$ cat src/rtl/uart_rx.sv
// Oversampled UART receiver: 2-flop sync, 2-of-3 mid-bit vote, LSB-first frame, optional parity, stop check.
// Word appears one clk after the stop-bit decision tick; held until rx_ready, a frame finishing while held sets overrun_err.
module uart_rx #(
  parameter int DATA_BITS  = 8,
  parameter int OVERSAMPLE = 8,
  parameter int PARITY_EN  = 0,
  parameter int PARITY_ODD = 0
) (
  input  logic                 clk,
  input  logic                 reset,
  input  logic                 rx_tick,
  input  logic                 rxd,
  output logic [DATA_BITS-1:0] rx_data,
  output logic                 rx_valid,
  input  logic                 rx_ready,
  output logic                 frame_err,
  output logic                 parity_err,
  output logic                 overrun_err,
  input  logic                 err_clr,
  output logic                 busy
);

  localparam int TCW = $clog2(OVERSAMPLE);
  localparam int BCW = $clog2(DATA_BITS);
  localparam logic [TCW-1:0] TC_S0  = TCW'(OVERSAMPLE / 2 - 1);
  localparam logic [TCW-1:0] TC_S1  = TCW'(OVERSAMPLE / 2);
  localparam logic [TCW-1:0] TC_DEC = TCW'(OVERSAMPLE / 2 + 1);
  localparam logic [TCW-1:0] TC_END = TCW'(OVERSAMPLE - 1);
  localparam logic [BCW-1:0] BC_LAST = BCW'(DATA_BITS - 1);

  typedef enum logic [2:0] {
    S_IDLE,
    S_START,
    S_DATA,
    S_PARITY,
    S_STOP
  } state_t;

  state_t               state_q, state_d;
  logic                 sync1_q, sync1_d;
  logic                 sync2_q, sync2_d;
  logic [TCW-1:0]       tc_q, tc_d;
  logic [BCW-1:0]       bitcnt_q, bitcnt_d;
  logic [DATA_BITS-1:0] shreg_q, shreg_d;
  logic                 s0_q, s0_d;
  logic                 s1_q, s1_d;
  logic                 par_q, par_d;
  logic [DATA_BITS-1:0] rx_data_q, rx_data_d;
  logic                 rx_valid_q, rx_valid_d;
  logic                 frame_err_q, frame_err_d;
  logic                 parity_err_q, parity_err_d;
  logic                 overrun_q, overrun_d;
  logic                 busy_q, busy_d;

  logic rxs;
  logic vote;
  logic complete;
  logic par_exp;

  assign rxs  = sync2_q;
  // The third sample is the live one on the decision tick, so it never needs storing.
  assign vote = (s0_q & s1_q) | (s0_q & rxs) | (s1_q & rxs);
  assign par_exp = (^shreg_q) ^ (PARITY_ODD != 0);

  always_comb begin
    sync1_d  = rxd;
    sync2_d  = sync1_q;
    state_d  = state_q;
    tc_d     = tc_q;
    bitcnt_d = bitcnt_q;
    shreg_d  = shreg_q;
    s0_d     = s0_q;
    s1_d     = s1_q;
    par_d    = par_q;
    complete = 1'b0;

    if (rx_tick) begin
      if (state_q != S_IDLE) tc_d = tc_q + TCW'(1);
      if (tc_q == TC_S0) s0_d = rxs;
      if (tc_q == TC_S1) s1_d = rxs;

      case (state_q)
        S_IDLE: begin
          if (!rxs) begin
            state_d = S_START;
            tc_d    = TCW'(1);
          end
        end
        S_START: begin
          if (tc_q == TC_DEC && vote) begin
            state_d = S_IDLE;
            tc_d    = '0;
          end else if (tc_q == TC_END) begin
            state_d  = S_DATA;
            bitcnt_d = '0;
          end
        end
        S_DATA: begin
          if (tc_q == TC_DEC) shreg_d = {vote, shreg_q[DATA_BITS-1:1]};
          if (tc_q == TC_END) begin
            if (bitcnt_q == BC_LAST) state_d = (PARITY_EN != 0) ? S_PARITY : S_STOP;
            else bitcnt_d = bitcnt_q + BCW'(1);
          end
        end
        S_PARITY: begin
          if (tc_q == TC_DEC) par_d = vote;
          if (tc_q == TC_END) state_d = S_STOP;
        end
        S_STOP: begin
          // Leave half a bit early so a back-to-back start edge is not missed.
          if (tc_q == TC_DEC) begin
            state_d  = S_IDLE;
            tc_d     = '0;
            complete = 1'b1;
          end
        end
        default: begin
          state_d = S_IDLE;
          tc_d    = '0;
        end
      endcase
    end
  end

  always_comb begin
    rx_data_d    = rx_data_q;
    rx_valid_d   = rx_valid_q;
    frame_err_d  = frame_err_q;
    parity_err_d = parity_err_q;
    overrun_d    = overrun_q;
    busy_d       = (state_d != S_IDLE);

    if (rx_valid_q && rx_ready) rx_valid_d = 1'b0;
    if (err_clr) overrun_d = 1'b0;

    if (complete) begin
      if (rx_valid_q && !rx_ready) begin
        overrun_d = 1'b1;
      end else begin
        rx_data_d    = shreg_q;
        rx_valid_d   = 1'b1;
        frame_err_d  = ~vote;
        parity_err_d = (PARITY_EN != 0) ? (par_q != par_exp) : 1'b0;
      end
    end
  end

  always_ff @(posedge clk) begin
    if (reset) begin
      sync1_q      <= 1'b1;
      sync2_q      <= 1'b1;
      state_q      <= S_IDLE;
      tc_q         <= '0;
      bitcnt_q     <= '0;
      shreg_q      <= '0;
      s0_q         <= 1'b1;
      s1_q         <= 1'b1;
      par_q        <= 1'b0;
      rx_data_q    <= '0;
      rx_valid_q   <= 1'b0;
      frame_err_q  <= 1'b0;
      parity_err_q <= 1'b0;
      overrun_q    <= 1'b0;
      busy_q       <= 1'b0;
    end else begin
      sync1_q      <= sync1_d;
      sync2_q      <= sync2_d;
      state_q      <= state_d;
      tc_q         <= tc_d;
      bitcnt_q     <= bitcnt_d;
      shreg_q      <= shreg_d;
      s0_q         <= s0_d;
      s1_q         <= s1_d;
      par_q        <= par_d;
      rx_data_q    <= rx_data_d;
      rx_valid_q   <= rx_valid_d;
      frame_err_q  <= frame_err_d;
      parity_err_q <= parity_err_d;
      overrun_q    <= overrun_d;
      busy_q       <= busy_d;
    end
  end

  assign rx_data     = rx_data_q;
  assign rx_valid    = rx_valid_q;
  assign frame_err   = frame_err_q;
  assign parity_err  = parity_err_q;
  assign overrun_err = overrun_q;
  assign busy        = busy_q;

endmodule
$ cat config.mk
export PLATFORM = asap7
export DESIGN_NAME = uart_rx
export DESIGN_NICKNAME = d
export VERILOG_FILES = /design/src/rtl/uart_rx.sv
export SDC_FILE = /design/constraint.sdc
export NUM_CORES = 1
export LEC_CHECK = 0
export BUFFER_PORTS_ARGS = -buffer_cell BUFx2_ASAP7_75t_R
export CELL_PAD_IN_SITES_DETAIL_PLACEMENT = 1
export CELL_PAD_IN_SITES_GLOBAL_PLACEMENT = 2
export CORE_UTILIZATION = 25
export CORNER = TC
export DETAILED_ROUTE_END_ITERATION = 7
export PLACE_DENSITY_LB_ADDON = 0.1
export SYNTH_ARGS = -nofsm -noshare
export SYNTH_HDL_FRONTEND = slang
export SYNTH_SLANG_ARGS = --single-unit
$ cat constraint.sdc
# times in ps, capacitances in fF
create_clock -name clk -period 510 [get_ports clk]
set_input_delay 25.5 -clock clk [delete_from_list [all_inputs] [get_ports clk]]
set_output_delay 25.5 -clock clk [all_outputs]
set_load 5 [all_outputs]
Word-level counts from Yosys, hierarchy flattened
Index checks and enable logic that the tools add are counted.

Register bits after elaboration: 33. Logic and storage cells: 77. Output and inout bits: 13. Input port bits: 6.

Equality and inequality tests: 13. Bitwise logic cells: 7. Reductions and logical operators: 14. Muxes and demuxes: 28. $add $sub $neg: 2.

Operators by type and width (number): $mux W3 (16); $eq A3 B3 Y1 const B (5); $pmux W3 S5 (1); $pmux W3 S4 (1); $eq A3 B2 Y1 const B (3); $mux W1 (9); $ne A2 B2 Y1 const B (4); $add A3 B1 Y3 const B (2); $pmux W3 S2 (1); $reduce_and A2 Y1 (3); $reduce_and A6 Y1 (1); $reduce_bool A3 Y1 (2); $and A1 B1 Y1 (3); $eq A3 B1 Y1 const B (1); $logic_and A1 B1 Y1 (3); $logic_not A3 Y1 (1); $reduce_and A3 Y1 (1); $not A1 Y1 (2); $or A1 B1 Y1 (2); $reduce_bool A2 Y1 (1); $reduce_or A2 Y1 (1); $logic_not A1 Y1 (1).

Logic depth before layout (Yosys ltp)
Gate-level depths: netlist (run 1).

Depth in word-level cells: 8. Gate-level depth with buffers: 9. Gate-level depth less buffers: 5.

Least setup slack after synthesis (run 1)
No wires, ideal clock.

Kind: reg-to-reg. Start: register tc_q[1]. End: register rx_data_q[1], in the netlist rx_data[1]. Cell stages (with the launch flop): 9. Data required time: 489.9 ps. Setup time: 20.1 ps. Setup slack: 216.3 ps. Arrival time: 273.6 ps. Buffers on the path: 3. Period minus slack after synthesis: 293.7 ps. Path through: DFFHQNx1 > INVx3 > OR4x1 > BUFx6f > OR4x1 > BUFx6f > BUFx12f > NAND2x1 > OA211x2.

Cells in the longest elaborated chain, start to end: 5.

Ends and longest elaborated chain: start, declared (line 42) `logic [TCW-1:0] tc_q, tc_d;`; start signal, assigned (line 169) `tc_q <= tc_d;`; $eq A3 B3 Y1 (line 111) `if (tc_q == TC_DEC) begin`; $mux W1 (line 111); $mux W1 (line 82) `case (state_q)`; $mux W1 (line 77) `if (rx_tick) begin`; $reduce_and A2 Y1 (no source line); end signal, assigned (line 175) `rx_data_q <= rx_data_d;`; end, declared (line 48) `logic [DATA_BITS-1:0] rx_data_q, rx_data_d;`.

Every way passes these cells. A chain may end at the register's enable or synchronous reset.

Final worst setup path (run 1)
Start: register tc_q[1]. End: register rx_data_q[7], in the netlist rx_data[7].

The elaborated chain is that of the path after synthesis.

==> results_dict.tcl, run 1 <==
set metrics [dict create \
    diodes 0 \
    pre_cts_slack_ps 170 \
    p_sw_share_pct 24.5 \
    synth_cells 189 \
    powerDensity_nw_per_um2 5360 \
    die_x_um 11.8 \
    ioPinCount 19 \
    setup_viol 0 \
    tightest_slew_ps 154 \
    fin_crit_sh_pct 67.4 \
    gr-total-overflow 0 \
    cts-root-buf "BUFx2" \
    core_area_um2 95.0 \
    clk_transition_reported_paths_ps 33 \
    yosys.cell_types.count 29 \
    crit_path_end_kind "flip-flop" \
    wirelength_m2_um 192 \
    dieArea_um2 139 \
    vias 1644 \
    synth_warnings 1 \
    cts.sinks 33 \
    wl_m3_um 256 \
    timing.hold.ws_ps 8.51 \
    hp-start "rxd" \
    fillers 510 \
    syn_nets 195 \
    drv_cap 0 \
    cp_num_buf_inv 1 \
    cts-resized-gates 0 \
    drc 0 \
    cts_buffers 5 \
    htree_levels 2 \
    tritoncts "done" \
    internal_power_mw 0.109 \
    critPathTopFamily "simple AND/OR/NAND/NOR gates" \
    finalHoldViolations 0 \
    grt_pass1_wl_um 803 \
    clock_skew_ps 4.37 \
    detail-route-antenna-nets 0 \
    firstDrtPassIters 3 \
    start_util_pct 25.3 \
    io_buffers 17 \
    cp-startpoint "tc_q[1]" \
    syn_to_final_growth_pct 12.6 \
    p_seq_share_pct 54.3 \
    max_stage_delay_ps 99 \
    start_kind "flip-flop" \
    p_leak_nw 24.2 \
    wl_m4_um 25 \
    drtIter0Drc 81 \
    p_total_mw 0.145 \
    clock.fmax_ghz 2.91 \
    slew_headroom_pct 51.7 \
    path_max_fanout 18 \
    drt_wl_total_um 487 \
    die_h_um 11.8 \
    place_hpwl_um 360 \
    yosysSeqAreaShare_pct 40.0 \
    combPwrFrac_pct 7.4 \
    hp-class "in2reg" \
    rsz0062_at_grt "no" \
    wl_per_cell_um 1.76 \
    track_usage_pct 4.59 \
    ys_seq_elements 33 \
    final_common_cell "DFFHQNx1" \
    whs_path_depth 3 \
    path_depth 5 \
    clk_path_buf_depth 2 \
    fin_tns_setup_ps 0 \
    path_common_cell "OR4x1" \
    gp_congestion 0.506 \
    syn_area_per_cell_um2 0.127 \
    clkPwrFrac_pct 38.3 \
    nets 210 \
    fin_crit_ps 344 \
    row_count 36 \
    drive_above_1_share_pct 32.2 \
    fin_util_pct 28.5 \
    run_status "complete, no violations" \
    final_cell_mix "33 x DFFHQNx1, 29 x INVx1, 28 x BUFx2" \
    fin_ws_ps 166 \
    vias_per_cell 5.94 \
    cp.arrival_ps 383 \
    grt_max_degree 24 \
    reg2reg_from "tc_q[1]" \
    switching_power_mw 0.0355 \
    synth_area_um2 24.0 \
    reg2reg_depth 5 \
    postCtsSetupBuffers 0 \
    grt_pass1_vias 1653 \
    drv_slew 0 \
    crit_slowest_cell "OR4x1" \
    critPathKind "reg2reg" \
    clkLatencyLatePin_ps 51 \
    worstPathCellList "INVx3 -> OR4x1 -> OR4x1 -> NAND2x1 -> OA211x2" \
    required_ps 550 \
    irDropWorstVdd_v 0.00107 \
]
through the flow:
stage | cells | cell area [um^2]
floorplan | 189 | 24.0
global placement | 264 | 25.9
detailed placement | 264 | 25.9
CTS | 277 | 27.1
global route | 277 | 27.1
finish | 277 | 27.1
cells in the mapped netlist:
cell	instances	area (um^2)
NOR2x1	5	0.437
TIELOx1	1	0.0437
AND5x1	1	0.117
OR2x2	5	0.437
BUFx4f	2	0.233
INVx1	29	1.27
AO221x1	2	0.292
AOI221x1	4	0.816
BUFx12f	1	0.262
OA211x2	18	2.10
BUFx2	8	0.583
NAND2x1	17	1.49
AO21x1	10	0.875
INVx3	1	0.0729
DFFHQNx1	33	9.62
AND4x1	1	0.102
OAI22x1	1	0.146
INVx5	1	0.102
AO32x1	1	0.117
OR4x1	7	0.714
AND2x2	4	0.350
BUFx6f	3	0.437
AND3x1	3	0.262
OR3x1	15	1.31
OR2x4	3	0.350
MAJx2	1	0.131
AOI21x1	7	0.816
OA21x2	3	0.306
OAI21x1	2	0.233
state kept, by name, indices dropped and copies added (netlist names):
register / count
bitcnt_q: 3
busy: 1
frame_err: 1
overrun_err: 1
rx_data: 8
rx_valid: 1
rxs: 1
s0_q: 1
s1_q: 1
shreg_q: 8
state_q: 3
sync1_q: 1
tc_q: 3
power by group through the flow:
stage,clock network [mW],registers [mW],logic [mW]
after floorplan,0,0.0813,0.0101
after global placement,0,0.0821,0.0103
after detailed placement,0,0.0821,0.0103
after CTS,0.0569,0.0787,0.0109
after global routing,0.0588,0.0788,0.0114
final,0.0555,0.0787,0.0108
metal layers:
metal | GRT usage, % | vias up | share of wire [%]
M7 | 0 | - | 0
M6 | 0 | 0 | 0
M5 | 1.30 | 0 | 2.5
M4 | 1.72 | 13 | 5.1
M3 | 9.85 | 42 | 53
M2 | 9.41 | 921 | 39
M1 | - | 668 | -
kinds of logic (layout without fill, tap and decap cells):
group	Yosys count	after routing	share of synthesized area, %
buf+inv	45	61	12.3
compound gates	48	48	23.7
fa+ha+maj	1	1	0.546
flops	33	33	40.0
other cells	1	1	0.182
simple gates	61	61	23.2
worst register-to-register path: stages (launching register included):
cell,delay (ps)
DFFHQNx1,83
INVx3,20
OR4x1,66
OR4x1,100
NAND2x1,32
OA211x2,31
repair_timing:
| item | 4_1_cts | 5_1_grt |
|---|---|---|
| hold endpoints to repair | 5 | 0 |
| setup endpoints to repair | 0 | 0 |
| hold buffers | 5 | 0 |
worst paths after layout:
kind	end	slack (ps)
max reg2reg	rx_data[7]	166
min reg2reg	rxs	43
max	rx_data[7]	166
min	sync1_q	9
cell type report:
class                   instances  area, um^2  share of cell area (%)
multi-input cells             110        11.4                    42.1
flip-flops and latches         33        9.62                    35.6
well taps                      72        2.10                    7.76
repair buffers                 22        1.60                    5.93
inverters                      31        1.44                    5.33
clock buffers                   8       0.846                    3.12
tie cells                       1      0.0437                   0.162
Power figures use the tool's default switching activity.
==> inputs of run 2 (changes only) <==
- ABC_AREA: default -> 1
- clock period: 510 -> 360 ps (I/O delays scaled with it)
==> run 2 against run 1 <==
Clock skew is 0.44 ps higher. Cell area is 7.3% higher. Via count is 4.3% lower. Critical path depth is 3 higher. Routed wire length is 4.9% lower. Clock power is 91% higher. Critical endpoint is now bitcnt_q[1]. Synthesized cell count is 5.3% higher. Global-route usage is 0.18 points lower. Largest power group unchanged.
==> results_dict.tcl, run 2 <==
set metrics [dict create \
    rsz0062_at_grt "no" \
    cts-root-buf "BUFx2" \
    required_ps 398 \
    synth_common_cells "36 x INVx1, 33 x DFFHQNx1, 24 x OA21x2" \
    gp_congestion 0.496 \
    tritoncts "done" \
    syn_nets 205 \
    critPathKind "reg2reg" \
    cp-startpoint "tc_q[0]" \
    clock_skew_ps 4.81 \
    start_kind "flip-flop" \
    pre_cts_slack_ps 98.0 \
    crit_path_end_kind "flip-flop" \
    nets 228 \
    synthAdderAreaFrac_pct 0 \
    synth-simple-area-share_pct 21.7 \
    track_usage_pct 4.41 \
    drv_slew 0 \
    cts.sinks 33 \
    fin_tns_setup_ps 0 \
    synth_area_um2 24.7 \
    yosysSeqAreaShare_pct 39.0 \
    gr-total-overflow 0 \
    drt_wl_total_um 463 \
    p_sw_share_pct 23.8 \
    dp.cells 283 \
    firstDrtPassIters 3 \
    drtIter0Drc 29 \
    p_total_mw 0.237 \
    yosysTopAreaCell "DFFHQNx1" \
    worstPathCellList "INVx1 -> NAND2x1 -> NOR2x1 -> NAND2x1 -> AO21x2 -> NOR2x1 -> NAND2x1 -> AOI21x1" \
    grt_pass1_wl_um 781 \
    dieArea_um2 142 \
    synth_xor_area_share_pct 1.95 \
    use_m3_pct 8.41 \
    core_area_um2 96.1 \
    htree_levels 2 \
    vias_per_cell 5.34 \
    final_common_cell "INVx1" \
    hp-start "rx_tick" \
    syn_area_per_cell_um2 0.124 \
    fin_util_pct 30.2 \
    setup_viol 0 \
    place_hpwl_um 350 \
    ioPinCount 19 \
    slew_headroom_pct 64.2 \
    switching_power_mw 0.0564 \
    irDropWorstVdd_v 0.00223 \
    syn_to_final_growth_pct 17.7 \
    combPwrFrac_pct 8.4 \
    grt_max_degree 20 \
    die_h_um 11.9 \
    grt_pass1_vias 1628 \
    synth.top_cell.area_share_pct 39.0 \
    synth_cells 199 \
    drv_cap 0 \
    async_reset_ff_share_pct 0 \
    tightest_slew_ps 115 \
    fin_crit_ps 264 \
    ys.flop_type "DFFHQNx1" \
    vias 1574 \
    reg2reg_from "tc_q[0]" \
    clkPwrFrac_pct 44.9 \
    io_buffers 17 \
    ys_top_cells_by_area "DFFHQNx1 39%, AOI21x1 9.9%, OA21x2 9.9%" \
    finalHoldViolations 0 \
    path_common_cell "NAND2x1" \
    internal_power_mw 0.181 \
    max_stage_delay_ps 79 \
    ff2ff_setup_slack_ps 96 \
    cp.arrival_ps 302 \
    drive_above_1_share_pct 33.2 \
    cts_buffers 5 \
    ys_seq_elements 33 \
    stdcell_count 295 \
    clock.fmax_ghz 3.79 \
    fin_crit_sh_pct 73.4 \
    powerDensity_nw_per_um2 8170 \
    fillers 527 \
    path_max_fanout 5 \
    p_leak_nw 26.2 \
    drc 0 \
    synth_warnings 1 \
    postCtsSetupBuffers 0 \
    top_usage_layer "M2" \
    die_x_um 11.9 \
    yosys.cell_types.count 28 \
    crit_slowest_cell "DFFHQNx1" \
    start_util_pct 25.7 \
    p_seq_share_pct 46.8 \
    gr-usage-m4_pct 1.67 \
    clk_transition_reported_paths_ps 37 \
    row_count 36 \
    hp-class "in2reg" \
    clk_path_buf_depth 2 \
    clkLatencyLatePin_ps 53 \
    grtUsagem2_pct 10.1 \
    wl_per_cell_um 1.57 \
    final_cell_mix "36 x INVx1, 33 x DFFHQNx1, 26 x BUFx2" \
    run_status "complete, no violations" \
    synth_comb_area_leader "compound AO/OA/AOI/OAI gates" \
    detail-route-antenna-nets 0 \
    synthMostInstantiatedCell "INVx1" \
    diodes 0 \
    fin_ws_ps 95.9 \
    synth_compound_area_share_pct 27.7 \
]
==> run 2: cell count changes after synthesis, sizes merged, moves of 8 or more <==
cell	before	now
OA21	3	24
AOI21	7	21
NOR2	5	15
BUF	14	6
OA211	18	0
OR3	15	4
INV	31	39
==> run 2: layout make-up <==
class,instances,area [um^2],share of cell area (%)
clock buffer,8,1.21,4.17
inverter,39,1.76,6.07
multi-input combinational,120,12.7,43.7
sequential,33,9.62,33.1
tap,72,2.10,7.23
tie,1,0.0437,0.151
timing repair buffer,22,1.62,5.57
==> run 2: power by group through the flow <==
| stage | Clock (mW) | Combinational [mW] | Sequential [mW] |
|---|---|---|---|
| after global routing | 0.112 | 0.0211 | 0.111 |
| after floorplan | 0 | 0.0168 | 0.116 |
| after detailed placement | 0 | 0.0194 | 0.116 |
| after CTS | 0.109 | 0.0202 | 0.111 |
| final | 0.106 | 0.0198 | 0.111 |
| after global placement | 0 | 0.0194 | 0.116 |
==> run 2: per-stage QoR <==
| step | area (um^2) | hold WS [ps] |
|---|---|---|
| final | 29.0 | 2.85 |
| after global routing | 29.0 | 1.84 |
| after CTS | 29.0 | 1.25 |
| after detailed placement | 27.5 | 45.2 |
| after global placement | 27.5 | 44.8 |
| after floorplan | 24.7 | 28.1 |
==> run 2: path summary, 6_finish.rpt <==
check / to / cells past startpoint
worst max register to register: bitcnt_q[1] / 8
worst max-delay path: bitcnt_q[1] / 8
worst min register to register: rxs / 1
worst min-delay path: tc_q[0] / 3
==> run 2: worst max-delay path: cells and delay by family, from the launching register on <==
kind	cells	cell delay, ps
buffers and inverters	1	33
flip-flops	1	79
AND/OR/NAND/NOR	5	87
AO/OA/AOI/OAI	2	48
==> run 2: metal layers <==
layer	share of wire (%)	routed length (um)
M2	44	204
M3	47	218
M4	5.2	24
M5	3.2	15
M6	0	0
M7	0	0
==> run 2: logic make-up (layout without fill, tap and decap cells) <==
| logic type | Yosys count | in the layout |
|---|---|---|
| AOI/OAI and AO/OA | 63 | 63 |
| xor gates and xnor gates | 3 | 3 |
| buffers and inverters | 45 | 69 |
| DFF | 33 | 33 |
| other | 1 | 1 |
| and+or+nand+nor | 54 | 54 |
==> run 2: what timing repair did <==
item | 4_1_cts | 5_1_grt
setup endpoints to repair | 0 | 0
hold buffers | 4 | 0
resized for setup | 0 | 0
hold endpoints to repair | 3 | 0
==> inputs of run 3 (changes only) <==
- ABC_AREA: 1 -> 0
- clock period: 360 -> 215 ps (I/O delays scaled with it)
==> run 3 against run 2 <==
The run now ends with negative setup slack unresolved. Core utilization up 2.6 points. Via count up 15%. Maximum frequency up 11%. Clock skew up 0.20 ps. Sequential cell count unchanged. Critical path type unchanged. Largest cell class unchanged. Largest power group unchanged.
==> results_dict.tcl, run 3 (same netlist as run 1, synthesis figures left out) <==
set metrics [dict create \
    path_max_fanout 9 \
    place_hpwl_um 382 \
    drc 0 \
    reg2reg_from "tc_q[1]" \
    irDropWorstVdd_v 0.00202 \
    fin_tns_setup_ps -423 \
    vias 1817 \
    drtIter0Drc 62 \
    powerDensity_nw_per_um2 10300 \
    htree_levels 2 \
    final_area_um2 31.2 \
    cts_buffers 5 \
    drv_cap 0 \
    dieArea_um2 139 \
    wl_per_cell_um 1.60 \
    placed_cell_area_um2 29.3 \
    fillers 570 \
    max_stage_delay_ps 68 \
    start_kind "flip-flop" \
    grt_pass1_wl_um 808 \
    tritoncts "done" \
    clkLatencyLatePin_ps 52 \
    cp_num_buf_inv 2 \
    detail-route-antenna-nets 0 \
    drive_above_1_share_pct 46.3 \
    crit_slowest_cell "DFFHQNx2" \
    die_h_um 11.8 \
    cp.arrival_ps 278 \
    fin_crit_ps 239 \
    drv_slew 0 \
    cp-startpoint "tc_q[1]" \
    worstPathCellList "INVx3 -> OR4x1 -> OR4x1 -> BUFx6f -> NAND2x1 -> OA211x2" \
    vias_per_cell 5.71 \
    p_leak_nw 32.7 \
    hp-class "in2reg" \
    tightest_slew_ps 69.8 \
    timing.hold.ws_ps 6.46 \
    critPathTopFamily "simple AND/OR/NAND/NOR gates" \
    syn_to_final_growth_pct 29.8 \
    required_ps 254 \
    die_x_um 11.8 \
    firstDrtPassIters 2 \
    drt_wl_total_um 508 \
    clk_transition_reported_paths_ps 32 \
    nets 251 \
    clock.fmax_ghz 4.19 \
    io_buffers 17 \
    fin_ws_ps -23.8 \
    finalHoldViolations 0 \
    final_common_cell "BUFx3" \
    ioPinCount 19 \
    final_cell_mix "33 x BUFx3, 32 x DFFHQNx1, 32 x BUFx2" \
    track_usage_pct 4.61 \
    dp.cells 298 \
    stdcell_count 318 \
    row_count 36 \
    cts.sinks 33 \
    diodes 0 \
    path_common_cell "OR4x1" \
    start_util_pct 25.3 \
    hp-start "rx_tick" \
    cts-root-buf "BUFx2" \
    fin_crit_sh_pct 111 \
    rsz0062_at_grt "yes" \
    grt_max_degree 19 \
    gr-total-overflow 0 \
    run_status "finished with violations" \
    setup_viol 26 \
    clk_path_buf_depth 2 \
    critPathKind "reg2reg" \
    core_area_um2 95.0 \
    slew_headroom_pct 78.2 \
    crit_path_end_kind "flip-flop" \
    grt_pass1_vias 1809 \
    clock_skew_ps 5.01 \
    violations "negative setup slack" \
    gp_congestion 0.505 \
]
==> run 3: cell types whose count changed in the layout (fill, tap and decap cells not counted), sizes merged, moves of 7 or more <==
| cell | before | now |
|---|---|---|
| OR2 | 1 | 8 |
| BUF | 30 | 71 |
| OR4 | 0 | 7 |
| NOR2 | 15 | 5 |
| OA211 | 0 | 18 |
| INV | 39 | 31 |
| OR3 | 4 | 15 |
| OAI21 | 9 | 2 |
| OA21 | 24 | 3 |
| AOI21 | 21 | 7 |
==> run 3: path summary, 6_finish.rpt <==
check / end / slack, ps / depth (start not counted)
worst min-delay path: tc_q[0] / 6 / 3
worst min register to register: rxs / 45 / 1
worst max register to register: rx_data[7] / -24 / 6
worst max-delay path: rx_data[7] / -24 / 6
==> run 3: stage by stage <==
| step | setup slack, ps | utilization (%) | total power, mW |
|---|---|---|---|
| final | -23.8 | 32.8 | 0.322 |
| after CTS | -24.7 | 32.4 | 0.323 |
| after global routing | -30.9 | 32.8 | 0.333 |
| after floorplan | -65.2 | - | 0.217 |
| after detailed placement | -27.5 | 30.8 | 0.229 |
| after global placement | -27.8 | 30.8 | 0.229 |
==> run 3: what timing repair did <==
action,4_1_cts,5_1_grt
hold buffers,6,0
gates resized for setup,4,1
setup endpoints to repair,28,27
gates cloned,0,1
setup buffers,3,2
pin swaps,4,20
endpoints found under the hold margin,9,0
==> run 3: cell type report <==
class	instances	area, um^2	area share [%]
clock buffers	8	0.583	1.87
flip-flops and latches	33	9.64	30.9
repair buffers	63	5.51	17.7
well taps	72	2.10	6.73
inverters	31	1.50	4.82
tie cells	1	0.0437	0.140
multi-input cells	110	11.8	37.9
==> run 3: worst reg2reg max path, stage delays in order (launching register included) <==
cell,delay [ps]
DFFHQNx2,68
INVx3,9
OR4x1,36
OR4x1,43
BUFx6f,28
NAND2x1,15
OA211x2,27
==> run 3: power breakdown <==
group,internal [mW],switching [mW],total (mW)
clock,0.0373,0.0594,0.0966
sequential,0.183,0.00165,0.185
combinational,0.0194,0.0212,0.0406
==> run 3: layer usage <==
metal / GRT usage (%) / share of wire, % / up-vias / routed length, um
M1: - / - / 750 / -
M2: 8.40 / 37 / 989 / 188
M3: 10.7 / 55 / 55 / 279
M4: 1.72 / 5.3 / 23 / 27
M5: 1.42 / 2.4 / 0 / 12
M6: 0 / 0 / 0 / 0
M7: 0 / 0 / - / 0
